File: config.mk
export PLATFORM = asap7
export DESIGN_NAME = cascadable_updown_counter
export DESIGN_NICKNAME = d
export VERILOG_FILES = /design/src/rtl/cascadable_counter_pkg.sv /design/src/rtl/counter_terminal_detect.sv /design/src/rtl/cascadable_updown_counter.sv
export SDC_FILE = /design/constraint.sdc
export NUM_CORES = 1
export LEC_CHECK = 0
export ABC_CLOCK_PERIOD_IN_PS = 942
export BUFFER_PORTS_ARGS = -buffer_cell BUFx2_ASAP7_75t_R
export CORE_MARGIN = 1
export CORE_UTILIZATION = 35
export CORNER = TC
export DETAILED_ROUTE_END_ITERATION = 7
export PLACE_DENSITY_LB_ADDON = 0.08
export SYNTH_ARGS = -nofsm -noshare
export SYNTH_HDL_FRONTEND = slang
export SYNTH_HIERARCHICAL = 1
export SYNTH_MINIMUM_KEEP_SIZE = 0
export SYNTH_SLANG_ARGS = --single-unit
File: constraint.sdc
# times in ps, capacitances in fF
create_clock -name clk -period 942 [get_ports clk]
set_input_delay 94.2 -clock clk [delete_from_list [all_inputs] [get_ports clk]]
set_output_delay 94.2 -clock clk [all_outputs]
set_load 1 [all_outputs]
File: src/rtl/cascadable_counter_pkg.sv
// Shared definitions for the cascadable counter family: mode encoding and
// run/halt state.
package cascadable_counter_pkg;

   localparam logic [1:0] MODE_CLEAR = 2'b00;
   localparam logic [1:0] MODE_DOWN  = 2'b01;
   localparam logic [1:0] MODE_LOAD  = 2'b10;
   localparam logic [1:0] MODE_UP    = 2'b11;

   typedef enum logic {
      RUN  = 1'b0,
      HALT = 1'b1
   } cnt_state_e;

endpackage

File: src/rtl/counter_terminal_detect.sv
// Terminal-count detection shared by the counter next-state logic and the
// ripple-carry output.
module counter_terminal_detect
   import cascadable_counter_pkg::*;
#(
   parameter int WIDTH = 8
) (
   input  logic [WIDTH-1:0] q,
   input  logic [WIDTH-1:0] limit,
   input  logic [1:0]       mode,
   input  logic             entN,
   output logic             termUp,
   output logic             termDown,
   output logic             rcoN
);

   logic rco_active;

   always_comb begin
      // >= so a load above the limit still wraps on the next up count
      termUp     = (q >= limit);
      termDown   = (q == '0);
      rco_active = 1'b0;
      if (!entN) begin
         if (mode == MODE_UP)   rco_active = termUp;
         if (mode == MODE_DOWN) rco_active = termDown;
      end
      rcoN = ~rco_active;
   end

endmodule

File: src/rtl/cascadable_updown_counter.sv
// WIDTH-bit loadable up/down counter with modulo limit, one-shot halt,
// sticky wrap flag and active-low ripple-carry for cascading.
//
// state | meaning
// RUN   | counting enabled in modes 01/11
// HALT  | one-shot terminal reached; only clear or load leaves
module cascadable_updown_counter
   import cascadable_counter_pkg::*;
#(
   parameter int               WIDTH       = 8,
   parameter logic [WIDTH-1:0] RESET_VALUE = '0
) (
   input  logic             clk,
   input  logic             asyncResetN,
   input  logic [1:0]       mode,
   input  logic             enpN,
   input  logic             entN,
   input  logic [WIDTH-1:0] dataIn,
   input  logic [WIDTH-1:0] limit,
   input  logic             oneShot,
   input  logic             ackWrap,
   output logic [WIDTH-1:0] q,
   output logic             rcoN,
   output logic             wrapped,
   output logic             halted
);

   cnt_state_e       state_q, state_d;
   logic [WIDTH-1:0] q_q, q_d;
   logic             wrapped_q, wrapped_d;
   logic             enabled;
   logic             wrap_set;
   logic             term_up, term_down;

   counter_terminal_detect #(.WIDTH(WIDTH)) u_term (
      .q        (q_q),
      .limit    (limit),
      .mode     (mode),
      .entN     (entN),
      .termUp   (term_up),
      .termDown (term_down),
      .rcoN     (rcoN)
   );

   assign enabled = ~(enpN | entN);

   always_ff @(posedge clk or negedge asyncResetN) begin
      if (!asyncResetN) begin
         state_q   <= RUN;
         q_q       <= RESET_VALUE;
         wrapped_q <= 1'b0;
      end else begin
         state_q   <= state_d;
         q_q       <= q_d;
         wrapped_q <= wrapped_d;
      end
   end

   always_comb begin
      state_d  = state_q;
      q_d      = q_q;
      wrap_set = 1'b0;
      if (enabled) begin
         case (mode)
            MODE_CLEAR: begin
               q_d     = '0;
               state_d = RUN;
            end
            MODE_LOAD: begin
               q_d     = dataIn;
               state_d = RUN;
            end
            MODE_UP: begin
               if (state_q == RUN) begin
                  if (term_up) begin
                     wrap_set = 1'b1;
                     if (oneShot) state_d = HALT;
                     else         q_d     = '0;
                  end else begin
                     q_d = q_q + 1'b1;
                  end
               end
            end
            default: begin
               if (state_q == RUN) begin
                  if (term_down) begin
                     wrap_set = 1'b1;
                     if (oneShot) state_d = HALT;
                     else         q_d     = limit;
                  end else begin
                     q_d = q_q - 1'b1;
                  end
               end
            end
         endcase
      end
      // a new wrap outranks an acknowledge on the same edge
      if (wrap_set)     wrapped_d = 1'b1;
      else if (ackWrap) wrapped_d = 1'b0;
      else              wrapped_d = wrapped_q;
   end

   always_comb begin
      halted  = (state_q == HALT);
      q       = q_q;
      wrapped = wrapped_q;
   end

endmodule
# After elaboration in Yosys (flattened, before gate mapping)
# Cells that the tools add are included.
# totals
reg_bits	10
out_inout_bits	11
wordCells	45
# op_classes
reduce_logical	5
bitwise_logic	3
n_mux	24
n_eq_ne	7
addsub	2
order_cmp	1
# ops
op	count
2-to-1 mux 8 bit	6
case mux 8 bit (3 select lines)	1
2-to-1 mux 1 bit	15
adder 8 x 1 -> 8 bit (second input constant)	1
greater-or-equal comparator 8 bit	1
logical NOT 8 bit	1
subtractor 8 x 1 -> 8 bit (second input constant)	1
inequality test 5 x 2 -> 1 bit (second input constant)	1
AND reduction 5 bit	1
equality test 2 bit (second input constant)	2
case mux 1 bit (2 select lines)	2
inequality test 3 x 1 -> 1 bit (second input constant)	1
inequality test 3 bit (second input constant)	1
equality test 2 x 1 -> 1 bit (second input constant)	1
logical NOT 2 bit	1
inequality test 2 bit (second input constant)	1
NOT 1 bit	2
nonzero test 2 bit	1
OR reduction 2 bit	1
OR 1 bit	1

# Longest topological paths before layout
# Gate-level depths: netlist of the first run.
# logic_depth
ltp_word	6
mapped_depth	14

# Hierarchy
# The synthesis of the first run kept the hierarchy.
# modules_own_cells
mod	cells_per_inst	instances	area_each_um2	seq_area_each_um2
cascadable_updown_counter	111	1	13.516	3.791
counter_terminal_detect	29	1	2.974	0.000

# Worst setup path after synthesis of the first run
# Ideal clock, no wire load.
# synth_timing
kind	register to register
from	register q_q[1] (netlist: q[1])
to	register q_q[1] (netlist: q[1])
t_required_ps	923.0
slack_ps	483.3
arrival_time_ps	439.8
stages_incl_launch_ff	15
path_buffers	2
cell_sequence	DFFASRHQNx1 -> BUFx3 -> INVx1 -> INVx2 -> OA211x2 -> AO221x1 -> OA22x2 -> OR5x1 -> NAND2x1 -> AND2x2 -> AO21x1 -> AO21x1 -> BUFx2 -> OA211x2 -> AO211x2
# synth_via
elab_chain_cells	4
# synth_lines
element	line_no	rtl
start: declaration	cascadable_updown_counter.sv:29	logic [WIDTH-1:0] q_q, q_d;
start signal: assignment	cascadable_updown_counter.sv:54	q_q <= q_d;
greater-or-equal comparator 8 bit (*)	counter_terminal_detect.sv:21	termUp = (q >= limit);
via term_up	cascadable_updown_counter.sv:33	logic term_up, term_down;
2-to-1 mux 8 bit	cascadable_updown_counter.sv:75	if (term_up) begin
2-to-1 mux 8 bit	cascadable_updown_counter.sv:74	if (state_q == RUN) begin
case mux 8 bit (3 select lines)	cascadable_updown_counter.sv:64	case (mode)
# Mark *: on every way through the listed nets, which the timed path passes. The rest lies on a longest branch. The select of a mux whose other input is x is not followed.
# A chain may end at the register's enable or synchronous reset.

# Final worst setup path of the first run
# Ends and elaborated chain as after synthesis.

==> results of run 1 <==
-- cell usage after synthesis, types with 2 or more instances --
master,instances
AO21x1,9
OAI21x1,2
AND3x1,5
AO221x1,6
OAI22x1,2
OR3x1,5
AO22x1,2
NOR2x1,3
OR5x1,2
AO32x1,7
OR2x2,5
OR4x1,2
MAJx2,3
OA211x2,6
NAND2x1,3
AND4x1,3
XNOR2x2,3
OA21x2,10
XOR2x2,4
BUFx2,4
AOI21x1,4
DFFASRHQNx1,10
INVx1,25
AND2x2,6
-- registers in the layout, indices dropped and copies added (netlist names) --
signal and flops:
halted 1, q 8, wrapped 1
-- layout make-up --
class                           instances  area (um^2)  area share [%]
Timing Repair Buffer                   34        2.479           12.08
Tie cell                               10       0.4374           2.132
Inverter                               26        1.152           5.615
Multi-Input combinational cell         97        10.98           53.52
Sequential cell                        10        3.791           18.48
Tap cell                               50        1.458           7.107
Clock buffer                            3       0.2187           1.066
-- logic make-up after synthesis --
logic type / share of synthesized area (%)
buf+inv: 10.17
other cells: 0.2653
compound gates: 37.84
xor+xnor: 6.808
simple gates: 19.54
fa+ha+maj: 2.387
flops: 22.99
-- worst max-delay path by stage --
| stage | startpoint | endpoint | slack [ps] |
|---|---|---|---|
| after floorplan | q[1]$_DFFE_PN0P_ | q[1]$_DFFE_PN0P_ | 483 |
| after global placement | q[1]$_DFFE_PN0P_ | q[1]$_DFFE_PN0P_ | 440 |
| after detailed placement | q[1]$_DFFE_PN0P_ | q[1]$_DFFE_PN0P_ | 429 |
| after CTS | q[1]$_DFFE_PN0P_ | q[1]$_DFFE_PN0P_ | 427 |
| after global routing | q[1]$_DFFE_PN0P_ | q[1]$_DFFE_PN0P_ | 410 |
| final | q[1]$_DFFE_PN0P_ | q[1]$_DFFE_PN0P_ | 429 |
-- metal layers --
layer | wire length (um) | vias to the layer above | track usage, %
M7 | 0 | - | 0
M6 | 0 | 0 | 0
M5 | 20 | 0 | 2.215
M4 | 35 | 22 | 2.061
M3 | 200 | 76 | 13.51
M2 | 142 | 768 | 12.85
M1 | - | 581 | -
-- through the flow --
stage	worst slack, ps	std cells
2_1_floorplan	483.3	149
3_3_place_gp	439.5	227
3_5_place_dp	429.3	227
4_1_cts	426.9	230
5_1_grt	409.8	230
6_report	428.9	230
-- power by group through the flow --
stage	Clock [mW]	Sequential, mW	Combinational [mW]
floorplan	0	0.0191	0.0441
global placement	0	0.0236	0.0477
detailed placement	0	0.0238	0.0481
CTS	0.00715	0.0236	0.0482
global route	0.00769	0.0240	0.0504
finish	0.00694	0.0234	0.0478
-- critical path: cells and delay by family (launching register included) --
family,cells,cell delay (ps)
buf+inv,2,58
compound gates,7,241
simple gates,3,98
flops,1,96
==> out/summary.txt, run 1 <==
Status - complete, no violations
Vias in the first global route - 1395
Top-Level Pins - 35
Initial Util - 35.90%
Post-route ant nets - 0
Commonest cells after routing, fill and taps aside - BUFx2, INVx1, OA21x2, DFFASRHQNx1, TIEHIx1
Post-layout util - 44.67%
Library cell with the largest summed area after synthesis - DFFASRHQNx1
Port buffer count - 34
Maximum frequency from static timing analysis - 1949 MHz
Placed inst area - 20.30 um^2
FFs w/ async S/R, synth - 100.0%
Reg-to-reg setup timing slack - 429 ps
Post-route setup TNS - 0 ps
Global placer's final weighted congestion - 0.5031
Depth of the worst register-to-register path - 12
Type of element capturing the critical path - register
Switching component of the power - 33.56 uW
Wirelength per Cell - 1.730 um
Clock tree root driver cell - BUFx2
Worst min-delay path category - in -> async
Register share of total power - 30.0%
Max stage delay cell, worst path - DFFASRHQNx1
Total number of placement rows - 25
Vias after detailed routing - 1447
Fin. max-slew vios - 0
Unrepaired setup endpoints after global routing - no
TritonCTS clock tree - done
Seq/Total Area, Yosys - 22.99%
Area growth from synthesis to layout - 24.40%
Final setup viols - 0
Sink count of the clock tree - 10
Launching point of the worst reg2reg path - q[1]$_DFFE_PN0P_
Slew Limit Headroom - 70.77%
Synth top area share - 22.99%
Worst hold margin - 53.07 ps
Design area - 20.51 um^2
DR iter-0 viols - 18
Startpoint class of the critical path - register
Via-per-instance ratio - 6.291
Number of maximum-capacitance constraint violations - 0
Floorplan core area - 45.93 um^2
Overflow left after global routing - 0
Die footprint - 78.55 um^2
Number of DRC violations after detailed routing - 0
Wire length after detailed routing - 398 um
CTS Buf Count - 3
Type of the worst setup path - reg -> reg
Number of distinct library cell variants in the gate-level netlist after synthesis - 33
#FFs+latches synth - 10
First-pass GRT wire length - 627 um
Syn. warnings - 33
Clock share of power - 8.9%
Maximum number of pins on one net before global-route repair - 16
Total track usage - 6.354%
Leakage power - 14.72 nW
Period utilisation layout - 54.47%
Worst EP arrival - 536 ps
Summed instance area of the synthesized netlist - 16.49 um^2
Chip width - 8.863 um
Required time worst endpoint - 965 ps
Longest Clk Path Bufs - 2
Number of setup buffers added after CTS - 0
Post-synthesis instance total - 140
Post-route clock skew - 2.097 ps
Mapped Avg Cell Area - 0.1178 um^2
Final antenna diode count - 0
HPWL Detailed - 331.9 um
Clock edge transition at the registers on the reported setup and hold paths - 17 ps
Fraction of power spent switching nets - 42.96%
Post-layout nets - 206
Top area cells in the synthesized netlist - DFFASRHQNx1, INVx1, OA21x2, AO221x1, AO32x1
Max Fanout on Critical Path - 11
CTS H-tree lvls - 1
Cts hold-fix bufs - 0
Proportion of power drawn by combinational gates - 61.2%
Pwr dens - 3808 nW/um^2
Number of instances resized during post-cts repair - 0
Pin slew with the least headroom to its limit - 93.54 ps
Most common cell after layout, fill and taps aside - BUFx2
Endpoint of the most critical register-to-register path - q[1]$_DFFE_PN0P_
Clock latency at the later pin of the worst-skew pair - 38 ps
Final Hold Fails - 0
Overall Power - 78.12 uW
Sequence of cells on the critical path - INVx1 > INVx2 > OA211x2 > AO221x1 > OA22x2 > OR5x1 > NAND2x1 > AND2x2 > AO21x1 > AO21x1 > OA211x2 > AO211x2
Min Clock Period, post-route - 513.1 ps
Internal power summed over all cells - 44.55 uW
Filler cell count in the final layout - 257
Top flip-flop cell by instance count after synthesis - DFFASRHQNx1
Biggest cell delay along the critical path - 96 ps
Largest vdd supply drop - 0.5471 mV
Number of detailed-route iterations in the first pass - 4
Fraction of layout instances using a drive strength above 1 - 43.33%
Die outline height - 8.863 um
Note: power is estimated with default switching activity, not from simulation.
==> run 2: changes to the inputs <==
--- a/config.mk
+++ b/config.mk
@@ -5,7 +5,7 @@
 export SDC_FILE = /design/constraint.sdc
 export NUM_CORES = 1
 export LEC_CHECK = 0
-export ABC_CLOCK_PERIOD_IN_PS = 942
+export ABC_CLOCK_PERIOD_IN_PS = 460
 export BUFFER_PORTS_ARGS = -buffer_cell BUFx2_ASAP7_75t_R
 export CORE_MARGIN = 1
 export CORE_UTILIZATION = 35
==> constraint.sdc (replaced) <==
# times in ps, capacitances in fF
create_clock -name clk -period 460 [get_ports clk]
set_input_delay 46 -clock clk [delete_from_list [all_inputs] [get_ports clk]]
set_output_delay 46 -clock clk [all_outputs]
set_load 1 [all_outputs]
==> out/summary.txt, run 2 (same netlist as run 1, synthesis figures left out) <==
Total track usage - 6.872% (+0.52 points)
Worst EP arrival - 467 ps (-68 ps)
Clock tree root driver cell - BUFx2
Wire length after detailed routing - 432 um (+8.5%)
Worst min-delay path category - in -> async
Status - complete, no violations
CTS H-tree lvls - 1 (unchanged)
Cts hold-fix bufs - 0 (unchanged)
Number of non-filler instances in the completed layout - 240 (+4.3%)
Die outline height - 8.863 um (unchanged)
Fin. max-slew vios - 0 (unchanged)
Sink count of the clock tree - 10 (unchanged)
Maximum frequency from static timing analysis - 2266 MHz (+16%)
Maximum number of pins on one net before global-route repair - 16 (unchanged)
Register share of total power - 22.4% (-7.6 points)
DR iter-0 viols - 33 (+15)
Overflow left after global routing - 0 (unchanged)
Total number of placement rows - 25 (unchanged)
CTS Buf Count - 3 (unchanged)
Floorplan core area - 45.93 um^2 (unchanged)
Area growth from synthesis to layout - 30.24%
Longest Clk Path Bufs - 2 (unchanged)
Period utilisation layout - 95.92% (+41 points)
Pin slew with the least headroom to its limit - 66.89 ps (-26.65 ps)
Post-route ant nets - 0 (unchanged)
Final setup viols - 0 (unchanged)
Die footprint - 78.55 um^2 (unchanged)
Multi-input gate area - 10.98 um^2 (unchanged)
Post-route setup TNS - 0 ps (unchanged)
Leakage power - 16.13 nW (+9.5%)
Total buffers and inverters traversed by the critical path - 3 (+1)
Cell family with most CP delay - compound AO/OA/AOI/OAI gates
Internal power summed over all cells - 106.1 uW (+140%)
Type of element capturing the critical path - register
Number of DRC violations after detailed routing - 0 (unchanged)
Launching point of the worst reg2reg path - q[1]$_DFFE_PN0P_
Via-per-instance ratio - 6.350 (+0.93%)
TritonCTS clock tree - done
Sequence of cells on the critical path - INVx1 > INVx2 > OA211x2 > AO221x1 > OA22x2 > OR5x1 > NAND2x1 > AND2x2 > AO21x1 > AO21x1 > BUFx3 > OR3x1 > AO211x2
Number of setup buffers added after CTS - 0 (unchanged)
M4 WL post-DR - 31 um (-11%)
Global placer's final weighted congestion - 0.5466 (+8.6%)
Type of the worst setup path - reg -> reg
Top-Level Pins - 35 (unchanged)
Filler cell count in the final layout - 266 (+3.5%)
Cell repeated most along the worst path - AO21x1
Vias after detailed routing - 1524 (+5.3%)
Startpoint class of the critical path - register
Uppermost layer routed - M5
Max Fanout on Critical Path - 6 (-5)
Wirelength per Cell - 1.800 um (+4.0%)
HPWL Detailed - 352.5 um (+6.2%)
Stages on the worst setup path - 13 (+1)
DRT M2 WL - 158 um (+11%)
Clock latency at the later pin of the worst-skew pair - 40 ps (+2 ps)
Final antenna diode count - 0 (unchanged)
M3 Wirelength - 223 um (+12%)
Initial Util - 35.90% (unchanged)
Slew Limit Headroom - 79.10% (+8.3 points)
Placed cell count - 236 (+4.0%)
Number of maximum-capacitance constraint violations - 0 (unchanged)
Final Hold Fails - 0 (unchanged)
Unrepaired setup endpoints after global routing - no
Required time worst endpoint - 486 ps (-478 ps)
Critical path capture point - q[1]$_DFFE_PN0P_
Number of detailed-route iterations in the first pass - 3 (-1)
Post-Place Setup Slack - 24.86 ps (-404.4 ps)
Fraction of power spent switching nets - 41.00% (-2.0 points)
Pwr dens - 8372 nW/um^2 (+120%)
Endpoint of the most critical register-to-register path - q[1]$_DFFE_PN0P_
Fraction of layout instances using a drive strength above 1 - 46.32% (+3.0 points)
Proportion of power drawn by combinational gates - 64.7% (+3.5 points)
Post-route clock skew - 2.786 ps (+0.6893 ps)
Clock share of power - 13.0% (+4.1 points)
Biggest cell delay along the critical path - 63 ps (-32 ps)
Commonest cells after routing, fill and taps aside - BUFx2, INVx1, OA21x2, DFFASRHQNx1, TIEHIx1
Number of flip-flops under the largest register name - 8 (unchanged)
Most common cell after layout, fill and taps aside - BUFx2
First-pass GRT wire length - 677 um (+8.0%)
Reg-to-reg setup timing slack - 19 ps (-410 ps)
Chip width - 8.863 um (unchanged)
Largest vdd supply drop - 1.420 mV (+160%)
Max stage delay cell, worst path - DFFASRHQNx1
Post-layout nets - 215 (+4.4%)
Flip-flop and latch area - 3.791 um^2 (unchanged)
Switching component of the power - 73.72 uW (+120%)
Clock edge transition at the registers on the reported setup and hold paths - 22 ps (+5 ps)
Number of instances resized during post-cts repair - 0 (unchanged)
Crit path launch - q[1]$_DFFE_PN0P_
Final WS setup - 18.76 ps (-410.1 ps)
Min Clock Period, post-route - 441.2 ps (-71.90 ps)
Vias in the first global route - 1487 (+6.6%)
Depth of the worst register-to-register path - 13 (+1)
Port buffer count - 34 (unchanged)
## run 2: changes by cell type in the layout (fill, tap and decap cells not counted)
cell,delta
BUFx8,+1
BUFx3,+9
## run 2: final cells by class
cell class	count	share of cell area (%)
Tap cell	50	6.789
Clock buffer	4	1.833
Multi-Input combinational cell	97	51.12
Inverter	26	5.363
Tie cell	10	2.037
Timing Repair Buffer	43	15.21
Sequential cell	10	17.65
## run 2: power groups by stage
stage / combinational (mW) / clock, mW / sequential, mW
detailed placement: 0.116 / 0 / 0.0409
global route: 0.121 / 0.0244 / 0.0408
global placement: 0.116 / 0 / 0.0408
finish: 0.116 / 0.0233 / 0.0402
CTS: 0.116 / 0.0236 / 0.0403
floorplan: 0.0903 / 0 / 0.0391
## run 2: how the worst min path moves through the flow
stage | slack, ps | endpoint | from | depth (start not counted)
CTS | 1 | q[4]$_DFFE_PN0P_ | asyncResetN | 1
detailed placement | 50 | wrapped$_DFFE_PN0P_ | asyncResetN | 1
global placement | 50 | wrapped$_DFFE_PN0P_ | asyncResetN | 1
finish | 1 | wrapped$_DFFE_PN0P_ | asyncResetN | 1
floorplan | 25 | halted$_DFFE_PN0N_ | asyncResetN | 0
global route | 0.7 | q[4]$_DFFE_PN0P_ | asyncResetN | 1
## run 2: stage by stage
stage	cell area (um^2)	hold WS, ps	power, mW	util, %
floorplan	16.88	24.84	0.1294	-
global placement	21.08	49.67	0.1565	45.90
detailed placement	21.08	49.85	0.1568	45.90
global route	21.48	0.7147	0.1863	46.76
CTS	21.48	1.234	0.1803	46.76
finish	21.48	1.212	0.1798	46.76
## run 2: routing by layer
| layer | track usage [%] | up-vias |
|---|---|---|
| M4 | 1.956 | 20 |
| M1 | - | 600 |
| M5 | 2.104 | 0 |
| M7 | 0 | - |
| M6 | 0 | 0 |
| M3 | 14.98 | 77 |
| M2 | 13.94 | 827 |
==> run 3: changes to the inputs <==
--- a/config.mk
+++ b/config.mk
@@ -11,6 +11,7 @@
 export CORE_UTILIZATION = 35
 export CORNER = TC
 export DETAILED_ROUTE_END_ITERATION = 7
+export HOLD_SLACK_MARGIN = 3.0
 export PLACE_DENSITY_LB_ADDON = 0.08
 export SYNTH_ARGS = -nofsm -noshare
 export SYNTH_HDL_FRONTEND = slang
==> out/summary.txt, run 3 (same netlist as run 1, synthesis figures left out) <==
Post-layout nets - 216 (+0.47%)
Slew Limit Headroom - 78.93% (-0.17 points)
Final Hold Fails - 0 (unchanged)
Vias after detailed routing - 1520 (-0.26%)
Pin slew with the least headroom to its limit - 67.43 ps (+0.5442 ps)
Floorplan core area - 45.93 um^2 (unchanged)
Global placer's final weighted congestion - 0.5466 (unchanged)
Area growth from synthesis to layout - 30.68%
Clock tree root driver cell - BUFx2
Unrepaired setup endpoints after global routing - no
Chip width - 8.863 um (unchanged)
Biggest cell delay along the critical path - 64 ps (about the same)
Post-route setup TNS - 0 ps (unchanged)
Overall Power - 179.6 uW (-0.12%)
Largest vdd supply drop - 1.416 mV (-0.25%)
Post-route clock skew - 2.738 ps (-0.04814 ps)
Pwr dens - 8333 nW/um^2 (-0.46%)
Depth of the worst register-to-register path - 13 (unchanged)
Min Clock Period, post-route - 441.4 ps (+0.1496 ps)
DR iter-0 viols - 29 (-12%)
Type of element capturing the critical path - register
Period utilisation layout - 95.95% (about the same)
Worst hold margin - 16.50 ps (+15.29 ps)
Clock latency at the later pin of the worst-skew pair - 40 ps (about the same)
Status - complete, no violations
Total track usage - 6.872% (unchanged)
Type of the worst setup path - reg -> reg
Wire length after detailed routing - 429 um (-0.69%)
TritonCTS clock tree - done
Number of DRC violations after detailed routing - 0 (unchanged)
Number of instances resized during post-cts repair - 0 (unchanged)
CTS Buf Count - 3 (unchanged)
Fraction of layout instances using a drive strength above 1 - 46.60% (+0.28 points)
Overflow left after global routing - 0 (unchanged)
Fin. max-slew vios - 0 (unchanged)
Clock edge transition at the registers on the reported setup and hold paths - 22 ps (about the same)
Commonest cells after routing, fill and taps aside - BUFx2, INVx1, OA21x2, DFFASRHQNx1, TIEHIx1
Worst min-delay path category - in -> async
Sequence of cells on the critical path - INVx1 > INVx2 > OA211x2 > AO221x1 > OA22x2 > OR5x1 > NAND2x1 > AND2x2 > AO21x1 > AO21x1 > BUFx3 > OR3x1 > AO211x2
Cell family with most CP delay - compound AO/OA/AOI/OAI gates
Sink count of the clock tree - 10 (unchanged)
Most common cell after layout, fill and taps aside - BUFx2
Maximum frequency from static timing analysis - 2266 MHz (about the same)
Cell repeated most along the worst path - AO21x1
Top-Level Pins - 35 (unchanged)
Post-route ant nets - 0 (unchanged)
HPWL Detailed - 352.5 um (unchanged)
Maximum number of pins on one net before global-route repair - 16 (unchanged)
Stages on the worst setup path - 13 (unchanged)
Final antenna diode count - 0 (unchanged)
Max Fanout on Critical Path - 6 (unchanged)
Total buffers and inverters traversed by the critical path - 3 (unchanged)
Wirelength per Cell - 1.780 um (-1.1%)
Via-per-instance ratio - 6.307 (-0.68%)
Total number of placement rows - 25 (unchanged)
Number of detailed-route iterations in the first pass - 2 (-1)
Leakage power - 16.19 nW (+0.42%)
Filler cell count in the final layout - 266 (unchanged)
Vias in the first global route - 1487 (unchanged)
First-pass GRT wire length - 677 um (unchanged)
Die outline height - 8.863 um (unchanged)
Required time worst endpoint - 486 ps (about the same)
Number of maximum-capacitance constraint violations - 0 (unchanged)
Initial Util - 35.90% (unchanged)
Max stage delay cell, worst path - DFFASRHQNx1
CTS H-tree lvls - 1 (unchanged)
Number of flip-flops under the largest register name - 8 (unchanged)
Longest Clk Path Bufs - 2 (unchanged)
Startpoint class of the critical path - register
Final setup viols - 0 (unchanged)
Reg-to-reg setup timing slack - 19 ps (about the same)
Die footprint - 78.55 um^2 (unchanged)
Port buffer count - 34 (unchanged)
Worst EP arrival - 468 ps (about the same)
-- run 3: cell type report --
type	count	area (um^2)	share of cell area, %
tie	10	0.4374	2.030
timing repair buffer	44	3.339	15.49
tap	50	1.458	6.766
inverter	26	1.152	5.345
multi-input combinational	97	10.98	50.95
sequential	10	3.791	17.59
clock buffer	4	0.3937	1.827
-- run 3: final timing paths --
check / start / end
setup / recovery: q[1]$_DFFE_PN0P_ / q[1]$_DFFE_PN0P_
min in group clk: ackWrap / wrapped$_DFFE_PN0P_
hold reg to reg: wrapped$_DFFE_PN0P_ / wrapped$_DFFE_PN0P_
hold / removal: asyncResetN / q[5]$_DFFE_PN0P_
setup reg to reg: q[1]$_DFFE_PN0P_ / q[1]$_DFFE_PN0P_
max in group asynchronous: asyncResetN / q[7]$_DFFE_PN0P_
-- run 3: per-layer routing --
layer	routed length (um)	GRT usage, %	vias up
M1	-	-	602
M2	154	13.94	820
M3	222	14.98	78
M4	34	1.956	20
M5	18	2.104	0
M6	0	0	0
M7	0	0	-
-- run 3: timing repair --
action | in CTS | in global routing
hold buffers | 1 | 0
hold endpoints to repair | 10 | 0
setup buffers | 0 | 0
-- run 3: where the power goes --
group / internal [mW] / leakage (nW) / switching (mW)
logic: 0.0601 / 14.1 / 0.0560
clock network: 0.0139 / 0.443 / 0.00940
registers: 0.0322 / 1.65 / 0.00797
total: 0.106 / 16.2 / 0.0734
-- run 3: worst register-to-register path: stages (launching register included) --
cell	delay (ps)
DFFASRHQNx1	64
INVx1	27
INVx2	13
OA211x2	38
AO221x1	31
OA22x2	27
OR5x1	55
NAND2x1	20
AND2x2	23
AO21x1	25
AO21x1	29
BUFx3	28
OR3x1	21
AO211x2	27
-- run 3: stage by stage --
step | util (%) | instance area [um^2] | std cells | setup WS, ps
after global routing | 46.92 | 21.55 | 241 | 8.082
after floorplan | - | 16.88 | 149 | 1.280
after detailed placement | 45.90 | 21.08 | 236 | 24.86
final | 46.92 | 21.55 | 241 | 18.61
after global placement | 45.90 | 21.08 | 236 | 26.12
after CTS | 46.92 | 21.55 | 241 | 21.64
